===== src/rtl/pipeline_hazard_ctrl_pkg.sv =====
// ============================================================================
// pipeline_hazard_ctrl_pkg : FSM state encodings and shared constants
// Rev 1.0
// ============================================================================
`default_nettype none

package pipeline_hazard_ctrl_pkg;

   typedef enum logic [1:0] {
      RUN      = 2'd0,
      LU_STALL = 2'd1,
      MEM_WAIT = 2'd2
   } state_t;

   localparam int unsigned c_x0_idx   = 0;
   localparam int unsigned c_lu_cnt_w = 3;

endpackage

`default_nettype wire


===== src/rtl/pipeline_hazard_ctrl_lu_hazard_detect.sv =====
// ============================================================================
// pipeline_hazard_ctrl_lu_hazard_detect : load-use hazard compare (E load vs D sources)
// Rev 1.0
// ============================================================================
`default_nettype none

module pipeline_hazard_ctrl_lu_hazard_detect #(
   parameter int REG_AW = 5
) (
   input  logic [REG_AW-1:0] id_rs1,
   input  logic [REG_AW-1:0] id_rs2,
   input  logic              id_uses_rs1,
   input  logic              id_uses_rs2,
   input  logic [REG_AW-1:0] ex_rd,
   input  logic              ex_mem_read,
   output logic              lu_hazard
);
   import pipeline_hazard_ctrl_pkg::*;

   logic w_rd_live;
   logic w_rs1_match;
   logic w_rs2_match;

   // x0 is hardwired zero, so a load targeting it never creates a dependency
   assign w_rd_live   = (ex_rd != REG_AW'(c_x0_idx));
   assign w_rs1_match = id_uses_rs1 & (id_rs1 == ex_rd);
   assign w_rs2_match = id_uses_rs2 & (id_rs2 == ex_rd);
   assign lu_hazard   = ex_mem_read & w_rd_live & (w_rs1_match | w_rs2_match);

endmodule

`default_nettype wire


===== src/rtl/pipeline_hazard_ctrl.sv =====
// ============================================================================
// pipeline_hazard_ctrl : 5-stage pipeline register sequencing (stall/flush/freeze)
// Optional perf counters built when PIPE_PERF_CNT_EN is defined.
// Rev 1.0
// ============================================================================
`default_nettype none

module pipeline_hazard_ctrl #(
   parameter int REG_AW          = 5,
   parameter int LU_STALL_CYCLES = 1,
   parameter int CNT_W           = 32
) (
   input  logic              clk,
   input  logic              reset,
   input  logic [REG_AW-1:0] id_rs1,
   input  logic [REG_AW-1:0] id_rs2,
   input  logic              id_uses_rs1,
   input  logic              id_uses_rs2,
   input  logic [REG_AW-1:0] ex_rd,
   input  logic              ex_mem_read,
   input  logic              ex_branch_taken,
   input  logic              dmem_req,
   input  logic              dmem_ready,
   output logic              pc_we,
   output logic              fd_we,
   output logic              de_we,
   output logic              em_we,
   output logic              mw_we,
   output logic              fd_flush,
   output logic              de_flush,
   output logic [CNT_W-1:0]  stall_cycles,
   output logic [CNT_W-1:0]  flush_count
);
   import pipeline_hazard_ctrl_pkg::*;

   localparam logic [c_lu_cnt_w-1:0] c_lu_load  = c_lu_cnt_w'(LU_STALL_CYCLES - 1);
   localparam bit                    c_multi_lu = (LU_STALL_CYCLES > 1);

   state_t                  r_state;
   state_t                  w_state_nxt;
   logic [c_lu_cnt_w-1:0]   r_lu_cnt;
   logic [c_lu_cnt_w-1:0]   w_lu_cnt_nxt;
   logic                    w_lu_hazard;
   logic                    w_mem_stall;
   logic                    w_front_we;
   logic                    w_back_we;
   logic                    w_fd_flush;
   logic                    w_de_flush;

   pipeline_hazard_ctrl_lu_hazard_detect #(
      .REG_AW (REG_AW)
   ) u_lu_detect (
      .id_rs1      (id_rs1),
      .id_rs2      (id_rs2),
      .id_uses_rs1 (id_uses_rs1),
      .id_uses_rs2 (id_uses_rs2),
      .ex_rd       (ex_rd),
      .ex_mem_read (ex_mem_read),
      .lu_hazard   (w_lu_hazard)
   );

   assign w_mem_stall = dmem_req & ~dmem_ready;

   always_ff @(posedge clk or posedge reset) begin
      if (reset) begin
         r_state  <= RUN;
         r_lu_cnt <= '0;
      end else begin
         r_state  <= w_state_nxt;
         r_lu_cnt <= w_lu_cnt_nxt;
      end
   end

   // front = PC and F/D; back = D/E, E/M, M/W
   always_comb begin
      w_state_nxt  = r_state;
      w_lu_cnt_nxt = r_lu_cnt;
      w_front_we   = 1'b1;
      w_back_we    = 1'b1;
      w_fd_flush   = 1'b0;
      w_de_flush   = 1'b0;
      case (r_state)
         LU_STALL: begin
            // E holds the bubble here, so branch and new hazards are not looked at
            if (w_mem_stall) begin
               w_front_we = 1'b0;
               w_back_we  = 1'b0;
            end else begin
               w_front_we = 1'b0;
               w_de_flush = 1'b1;
               if (r_lu_cnt == c_lu_cnt_w'(1)) begin
                  w_state_nxt  = RUN;
                  w_lu_cnt_nxt = '0;
               end else begin
                  w_lu_cnt_nxt = r_lu_cnt - c_lu_cnt_w'(1);
               end
            end
         end
         default: begin
            // MEM_WAIT with ready falls through to the ordinary RUN evaluation
            if (((r_state == MEM_WAIT) && !dmem_ready) || w_mem_stall) begin
               w_front_we  = 1'b0;
               w_back_we   = 1'b0;
               w_state_nxt = MEM_WAIT;
            end else if (ex_branch_taken) begin
               w_fd_flush  = 1'b1;
               w_de_flush  = 1'b1;
               w_state_nxt = RUN;
            end else if (w_lu_hazard) begin
               w_front_we = 1'b0;
               w_de_flush = 1'b1;
               if (c_multi_lu) begin
                  w_state_nxt  = LU_STALL;
                  w_lu_cnt_nxt = c_lu_load;
               end else begin
                  w_state_nxt = RUN;
               end
            end else begin
               w_state_nxt = RUN;
            end
         end
      endcase
   end

   assign pc_we    = ~reset & w_front_we;
   assign fd_we    = ~reset & w_front_we;
   assign de_we    = ~reset & w_back_we;
   assign em_we    = ~reset & w_back_we;
   assign mw_we    = ~reset & w_back_we;
   assign fd_flush = reset | w_fd_flush;
   assign de_flush = reset | w_de_flush;

`ifdef PIPE_PERF_CNT_EN
   logic [CNT_W-1:0] r_stall_cycles;
   logic [CNT_W-1:0] r_flush_count;

   // fd_flush is only raised by a taken branch outside reset
   always_ff @(posedge clk or posedge reset) begin
      if (reset) begin
         r_stall_cycles <= '0;
         r_flush_count  <= '0;
      end else begin
         if (!w_front_we) r_stall_cycles <= r_stall_cycles + CNT_W'(1);
         if (w_fd_flush)  r_flush_count  <= r_flush_count + CNT_W'(1);
      end
   end

   assign stall_cycles = r_stall_cycles;
   assign flush_count  = r_flush_count;
`else
   assign stall_cycles = '0;
   assign flush_count  = '0;
`endif

endmodule

`default_nettype wire


===== config.mk =====
export PLATFORM = asap7
export DESIGN_NAME = pipeline_hazard_ctrl
export DESIGN_NICKNAME = d
export VERILOG_FILES = /design/src/rtl/pipeline_hazard_ctrl_pkg.sv /design/src/rtl/pipeline_hazard_ctrl_lu_hazard_detect.sv /design/src/rtl/pipeline_hazard_ctrl.sv
export SDC_FILE = /design/constraint.sdc
export NUM_CORES = 1
export LEC_CHECK = 0
export ABC_AREA = 1
export BUFFER_PORTS_ARGS = -buffer_cell BUFx2_ASAP7_75t_R
export CAP_MARGIN = 20
export CORE_MARGIN = 1
export CORE_UTILIZATION = 33
export CORNER = WC
export DETAILED_ROUTE_END_ITERATION = 12
export MAX_ROUTING_LAYER = M5
export PLACE_DENSITY = 0.77
export SLEW_MARGIN = 25
export SYNTH_ARGS = -nofsm -noshare
export SYNTH_HDL_FRONTEND = slang
export SYNTH_SLANG_ARGS = --single-unit

===== constraint.sdc =====
# times in ps, capacitances in fF
create_clock -name clk -period 240 [get_ports clk]
set_input_delay 24 -clock clk [delete_from_list [all_inputs] [get_ports clk]]
set_output_delay 24 -clock clk [all_outputs]
set_load 3 [all_outputs]

==> run summary, run 1 <==
Pwr dens: 4050 nW/um^2
Synth warn: 1
Most frequent cells after synthesis: BUFx2 (67), INVx1 (8), NAND2x1 (7)
Yosys top cell by area: BUFx2
Max cap viols: 0
Global routing usage on M4: 0.02222
Clock period minus worst slack: 279.9 ps
Antenna Nets Post-Route: 0
Worst path cell trace: INVx1, OA21x2, INVx2, AO21x2, INVx3, OAI21x1, BUFx3
Ys async rst share: 1.000
Max Clock Freq: 3573 MHz
Clock Latency Late Sink: 0.1 ps
Routed WL: 209 um
Crit path buf inv count: 4
Largest net degree at the start of global routing: 5
Ys flop type: DFFASRHQNx1
CP required: 216 ps
Startpoint types: flop
HP Class: in -> async
DR vias: 717
Die Area: 61.17 sq um
CP max FO: 4
Drt pass-1 iters: 1
Most flop-heavy register: r_state
P_leak: 0.1093 uW
Row count: 21
Vias in the first global route: 794
Initial core utilization: 0.3414
Worst vdd ir: 1.766 mV
Cts hold-fix bufs: 0
Synth Register Bits: 1
Starting DRT DRC Count: 0
Largest register FFs: 1
Die H: 7.821 um
Synth top area cells: BUFx2 (44%), XNOR2x1 (7.8%), XNOR2x2 (7.2%)
I/O pins: 94
Core box area: 32.76 sq um
Vias/cell: 3.696
Clock skew: 0 ps
GRT overflow: 0
Largest regs: r_state x1
Worst Max-Slew Pin Slew: 44.75 ps
Register area share after synthesis: 0.03390
Status: finished with violations
Period utilization: 1.166
Top-area cell type share of the netlist area: 0.4368
Rel. slew slack: 0.8602
Sum Neg Setup Slack: -131.3 ps
Final Hold Viols: 0
Proportion of layout cells with a drive suffix above 1: 0.3487
Max Slew Vio Count: 0
Post-synthesis cell count: 121
Die width: 7.821 um
Total GRT Usage: 0.04779
Final setup fails: 5
Worst path max stage delay: 78 ps
Synth-to-Final Area Change: 18.90%
Worst path slowest cell: DFFASRHQNx1
Ant diodes: 0
Failing checks: negative setup slack
First-pass GRT wire length: 302 um
WS Path Type: reg -> out
Most common cell in the netlist: BUFx2
DRC: 0
Post-synthesis cell area: 11.18 sq um
Yosys cell types: 21
Setup WS pre-CTS: -46.29 ps
Global placement routability congestion: 0.5169
Worst EP arrival: 256 ps
Worst setup EP type: output port
Setup WS post-layout: -39.91 ps
M2 usage: 0.07428
Post-DP HPWL: 201.9 um
Clock slew at reported path FFs: 0.4 ps
Final #Nets: 177
M3 usage: 0.05460
Avg WL per Cell: 1.077 um
GR peak layer: M2
Crit-path leading delay family: compound AO/OA/AOI/OAI gates
PortBufs: 29
RSZ-0062 raised after global routing: true
Syn avg cell area: 0.09242 sq um
==> worst paths after layout <==
path,start,to,slack [ps],cells after the start
worst min register to register,r_state[1],r_state[1],197,5
worst max register to register,r_state[1],r_state[1],-16,5
worst min-delay path,reset,r_state[1],37,2
max in group asynchronous,reset,r_state[1],185,2
worst max-delay path,r_state[1],de_flush,-40,7
min in group clk,reset,de_we,126,3
==> routing by layer <==
layer	wire length, um	share of wire	vias to the layer above
M5	39	0.19	0
M3	71	0.34	98
M7	0	0	-
M1	-	-	282
M2	63	0.30	289
M4	35	0.17	48
M6	0	0	0
==> cell usage in the layout (no fill, tap or decap) <==
cell,synthesis,final
AO21x2,1,1
NOR2x2,1,1
DFFASRHQNx1,1,1
NAND2x1,7,7
BUFx3,0,11
TIEHIx1,1,1
BUFx6f,0,4
BUFx12f,1,1
XNOR2x1,5,5
AOI21x1,2,2
INVx2,2,3
OAI21x1,3,3
XOR2x2,5,5
XNOR2x2,5,5
NOR3x1,2,2
NAND3x1,1,1
BUFx2,67,20
OA21x2,1,1
TIELOx1,1,64
INVx3,1,1
INVx1,8,7
NOR2x1,5,5
OR3x1,1,1
==> stage by stage <==
| stage | total power, uW | hold slack (ps) | std cells | utilization | cell area [sq um] |
|---|---|---|---|---|---|
| floorplan | 54.13 | 1.908 | 184 | - | 13.97 |
| global placement | 49.06 | 36.43 | 191 | 0.3796 | 12.44 |
| detailed placement | 49.34 | 37.48 | 191 | 0.3796 | 12.44 |
| CTS | 51.95 | 37.62 | 192 | 0.3974 | 13.02 |
| global route | 56.22 | 39.13 | 194 | 0.4059 | 13.30 |
| finish | 53.85 | 37.24 | 194 | 0.4059 | 13.30 |
==> cells by family (layout without fill, tap and decap cells) <==
logic type / after synthesis / after routing / share of synthesized area
AO/OA/AOI/OAI: 7 / 7 / 0.07040
XOR/XNOR: 15 / 15 / 0.2216
buffers and inverters: 79 / 47 / 0.5085
flip-flops: 1 / 1 / 0.03390
other: 2 / 65 / 0.007823
AND/OR/NAND/NOR: 17 / 17 / 0.1578
==> layout make-up <==
class                           count  area, sq um
Tie cell                           65        2.843
Multi-Input combinational cell     39        5.030
Fill cell                         190        19.46
Sequential cell                     1       0.3791
Inverter                           11       0.5540
Tap cell                           42        1.225
Timing Repair Buffer               36        3.266
==> what timing repair did <==
| action | CTS | global route |
|---|---|---|
| endpoints found under the hold margin | 0 | 0 |
| endpoints found under the setup margin | 4 | 7 |
| pin swaps | 12 | 3 |
| resized for setup | 20 | 5 |
| setup buffers | 1 | 2 |
==> worst register-to-register path, stage delays in order (launching register included) <==
cell and delay, ps:
DFFASRHQNx1 78, INVx1 17, OA21x2 45, BUFx2 34, BUFx2 25, BUFx2 24
==> report_power, final <==
| part | internal, uW | total, uW | switching [uW] |
|---|---|---|---|
| logic | 19.0 | 50.6 | 31.4 |
| clock network | 0 | 0 | 0 |
| registers | 3.22 | 3.30 | 0.0710 |
No activity file was read; power rests on OpenSTA's default activity.
==> run 2, diff against run 1 <==
--- a/config.mk
+++ b/config.mk
@@ -15,4 +15,5 @@
 export MAX_ROUTING_LAYER = M5
 export PLACE_DENSITY = 0.77
+export SKIP_LAST_GASP = 1
 export SLEW_MARGIN = 25
 export SYNTH_ARGS = -nofsm -noshare
==> constraint.sdc (replaced) <==
# times in ps, capacitances in fF
create_clock -name clk -period 240 [get_ports clk]
set_input_delay 24 -clock clk [delete_from_list [all_inputs] [get_ports clk]]
set_output_delay 24 -clock clk [all_outputs]
set_load 1 [all_outputs]
==> run 2 against run 1 <==
The flow still finishes with violations (negative setup slack). Worst setup slack better by 17 ps. Via count is 1.4% higher. Sequential power hardly changed. Sequential share of layout area hardly changed. Total power is 23% lower. Highest routed layer unchanged.
==> run summary, run 2 (synthesized netlist as in run 1, its figures left out) <==
Status: finished with violations
Failing checks: negative setup slack
Drt pass-1 iters: 1
Final Hold Viols: 0
Clock skew: 0 ps
Total GRT Usage: 0.04859
Global placement routability congestion: 0.5181
Worst path cell trace: INVx1, OA21x2, INVx2, AO21x2, INVx3, OAI21x1, BUFx3
Worst vdd ir: 1.645 mV
Post-route cell area: 13.25 sq um
Commonest cells after routing, fill and taps aside: TIELOx1 (64), BUFx2 (23), BUFx3 (8)
Ant diodes: 0
GR peak layer: M2
Initial core utilization: 0.3414
Crit-path leading delay family: compound AO/OA/AOI/OAI gates
Synth-to-Final Area Change: 18.51%
Largest net degree at the start of global routing: 5
Worst path slowest cell: DFFASRHQNx1
Setup WS post-layout: -22.80 ps
P_leak: 0.1083 uW
Rel. slew slack: 0.8608
Starting DRT DRC Count: 0
Global routing usage on M4: 0.02361
Die Area: 61.17 sq um
Pwr dens: 3111 nW/um^2
Worst path max stage delay: 77 ps
Worst EP arrival: 239 ps
M2 usage: 0.07808
Die H: 7.821 um
Clock Latency Late Sink: 0.1 ps
GRT overflow: 0
Routed WL: 204 um
Proportion of layout cells with a drive suffix above 1: 0.3487
Sum Neg Setup Slack: -133.1 ps
Worst Max-Slew Pin Slew: 44.56 ps
Final #Nets: 177
Die width: 7.821 um
First-pass GRT wire length: 306 um
WS Path Type: reg -> out
Worst setup EP type: output port
RSZ-0062 raised after global routing: true
CP required: 216 ps
PortBufs: 29
Max Slew Vio Count: 0
Fin Hold WS: 38.57 ps
CP max FO: 2
Avg WL per Cell: 1.052 um
Clock slew at reported path FFs: 0.3 ps
Antenna Nets Post-Route: 0
Placed Area: 12.44 sq um
Final setup fails: 8
Largest regs: r_state x1
HP Class: in -> async
Max cap viols: 0
Most flop-heavy register: r_state
Core box area: 32.76 sq um
Max Clock Freq: 3805 MHz
DRC: 0
Reg-to-reg critical path startpoint: r_state[1]
R2R depth: 5
Clock period minus worst slack: 262.8 ps
Crit path buf inv count: 4
Startpoint types: flop
Row count: 21
Commonest non-fill, non-tap cell in the layout: TIELOx1
I/O pins: 94
Cts hold-fix bufs: 0
Vias/cell: 3.747
DR vias: 727
Post-DP HPWL: 203.3 um
M3 usage: 0.05407
Setup WS pre-CTS: -35.95 ps
Reg2reg end: r_state[1]
Largest register FFs: 1
Fillers: 216
Reg2reg setup slack: -3 ps
Vias in the first global route: 807
Period utilization: 1.095
run 2: changes by cell type in the layout (fill, tap and decap cells not counted):
cell,change
BUFx2,+3
BUFx3,-3
run 2: cell type report:
| cell class | instances | area [sq um] | area share |
|---|---|---|---|
| multi-input cells | 39 | 5.030 | 0.3795 |
| repair buffers | 36 | 3.222 | 0.2431 |
| tie cells | 65 | 2.843 | 0.2145 |
| well taps | 42 | 1.225 | 0.09241 |
| inverters | 11 | 0.5540 | 0.04180 |
| flip-flops and latches | 1 | 0.3791 | 0.02860 |
run 2: repair_timing:
| item | in CTS | in global routing |
|---|---|---|
| resized for setup | 20 | 0 |
| setup buffers | 1 | 2 |
| endpoints found under the setup margin | 4 | 4 |
| pin swaps | 13 | 2 |
run 2: layer usage:
| metal | part of all wire | wire length, um |
|---|---|---|
| M7 | 0 | 0 |
| M4 | 0.15 | 30 |
| M6 | 0 | 0 |
| M5 | 0.19 | 38 |
| M3 | 0.32 | 66 |
| M2 | 0.34 | 69 |
run 2: power breakdown:
part           total [uW]  internal [uW]  switching [uW]
Sequential           3.29           3.22          0.0651
Clock                   0              0               0
Combinational        37.9           18.7            19.1
run 2: how the worst max path moves through the flow:
| stage | from | to | slack (ps) | cells past startpoint |
|---|---|---|---|---|
| floorplan | r_state[1] | pc_we | -27 | 7 |
| global placement | r_state[1] | de_flush | -33 | 7 |
| detailed placement | r_state[1] | de_flush | -36 | 7 |
| CTS | r_state[1] | de_flush | -34 | 7 |
| global route | r_state[1] | de_flush | -31 | 7 |
| finish | r_state[1] | de_flush | -23 | 7 |
run 2: per-stage QoR:
stage / std cells / util / power [uW]
4_1_cts: 192 / 0.3974 / 39.74
3_5_place_dp: 191 / 0.3796 / 37.14
3_3_place_gp: 191 / 0.3796 / 36.88
5_1_grt: 194 / 0.4045 / 43.71
6_report: 194 / 0.4045 / 41.23
2_1_floorplan: 184 / - / 41.55
==> run 3, diff against run 2 <==
BUFFER_PORTS_ARGS = unset   (was -buffer_cell BUFx2_ASAP7_75t_R)
CORE_UTILIZATION = 40   (was 33)
DONT_BUFFER_PORTS = 1   (was unset)
PLACE_DENSITY = unset   (was 0.77)
==> run 3 against run 2 <==
The flow still finishes with violations (negative setup slack). Highest routed layer unchanged. Maximum frequency grew 6.6%. Via count shrank 14%. Global-route usage grew 0.26 points. Register-to-register slack gained 8 ps. Wire length shrank 4.9%. Total power shrank 29%. Utilization shrank 1.8 points. Critical endpoint is now fd_flush. Cell area shrank 22%. Clock skew is the same. Sequential power is essentially flat. First-iteration DRC count grew 1.
==> run summary, run 3 (synthesized netlist as in run 1, its figures left out) <==
Clock slew at reported path FFs: 0.3 ps
Largest regs: r_state x1
Drt pass-1 iters: 2
Post-DP HPWL: 194.7 um
Max cap viols: 0
Die width: 7.287 um
Most flop-heavy register: r_state
Fillers: 177
I/O pins: 94
Period utilization: 1.027
Pwr dens: 2835 nW/um^2
Vias/cell: 3.925
Total GRT Usage: 0.05116
HP Class: in -> async
Clock period minus worst slack: 246.5 ps
Avg WL per Cell: 1.220 um
Max Slew Vio Count: 0
Status: finished with violations
Initial core utilization: 0.4162
Setup WS post-layout: -6.491 ps
Seq. cell area: 0.3791 sq um
Ant diodes: 0
Final #Nets: 146
Startpoint types: flop
Routed WL: 194 um
Clock Latency Late Sink: 0.1 ps
Cts hold-fix bufs: 0
Crit-path leading delay family: compound AO/OA/AOI/OAI gates
Worst vdd ir: 1.120 mV
Post-layout util: 0.3863
Crit path depth: 5
DRC: 0
Vias in the first global route: 693
CP max FO: 3
RSZ-0062 raised after global routing: true
Largest net degree at the start of global routing: 5
Rel. slew slack: 0.8577
First-pass GRT wire length: 272 um
Commonest non-fill, non-tap cell in the layout: TIELOx1
Core box area: 26.87 sq um
P_leak: 0.06438 uW
Placed Area: 10.15 sq um
Crit path buf inv count: 3
Largest register FFs: 1
Clock skew: 0 ps
DR vias: 624
Worst path max stage delay: 78 ps
Failing checks: negative setup slack
Proportion of layout cells with a drive suffix above 1: 0.1818
CP required: 216 ps
Worst Max-Slew Pin Slew: 45.53 ps
GRT overflow: 0
Final Hold Viols: 0
Die H: 7.287 um
Worst path slowest cell: DFFASRHQNx1
Synth-to-Final Area Change: -7.172%
Worst EP arrival: 222 ps
Worst setup EP type: output port
Row count: 19
Worst path cell trace: INVx1, OA21x2, INVx2, AO21x2, BUFx3
Commonest cells after routing, fill and taps aside: TIELOx1 (64), INVx1 (7), NAND2x1 (7)
Final setup fails: 4
Multi-input gate area: 5.030 sq um
Max Clock Freq: 4057 MHz
WS Path Type: reg -> out
PortBufs: 0
Global placement routability congestion: 0.5612
Post-route cell area: 10.38 sq um
Die Area: 53.10 sq um
R2R depth: 4
Starting DRT DRC Count: 1
Antenna Nets Post-Route: 0
## run 3: cell count changes in the layout (fill, tap and decap cells not counted)
cell / previous run / this run
BUFx12f: 1 / 0
BUFx2: 23 / 2
BUFx3: 8 / 2
BUFx6f: 4 / 1
## run 3: what timing repair did
item | 4_1_cts | 5_1_grt
setup buffers | 2 | 0
resized for setup | 0 | 1
endpoints found under the setup margin | 2 | 7
pin swaps | 2 | 2
## run 3: metal layers
metal	global-route usage	vias up	part of all wire	routed length [um]
M4	0.02681	51	0.20	39
M3	0.06289	98	0.32	63
M5	0.04900	0	0.24	47
M1	-	219	-	-
M2	0.06100	256	0.22	43
M6	-	0	0	0
M7	-	-	0	0
## run 3: layout make-up
class | count | area share
inverters | 11 | 0.05337
multi-input cells | 39 | 0.4845
flip-flops and latches | 1 | 0.03652
well taps | 38 | 0.1067
tie cells | 65 | 0.2739
repair buffers | 5 | 0.04494
## run 3: where the power goes
group          internal, uW  total [uW]  switching (uW)
Clock                     0           0               0
Combinational          11.3        26.1            14.7
Sequential             3.22        3.30          0.0745
## run 3: final timing paths
| path | from | end | slack [ps] |
|---|---|---|---|
| max in group asynchronous | reset | r_state[1] | 225 |
| worst min-delay path | reset | r_state[1] | 2 |
| worst max-delay path | r_state[1] | fd_flush | -6 |
| min in group clk | ex_branch_taken | pc_we | 78 |
| worst min register to register | r_state[1] | r_state[1] | 172 |
| worst max register to register | r_state[1] | r_state[1] | 5 |
## run 3: per-stage QoR
step	power [uW]	std cells	setup slack, ps	hold WS [ps]	TNS (ps)
finish	29.43	159	-6.491	2.374	-16.70
global route	31.27	159	-10.44	3.906	-52.63
CTS	28.72	159	-5.431	3.019	-14.17
detailed placement	27.73	157	-14.43	3.085	-28.04
global placement	27.41	157	-4.162	2.504	-7.380
floorplan	41.55	184	-26.91	1.908	-45.65
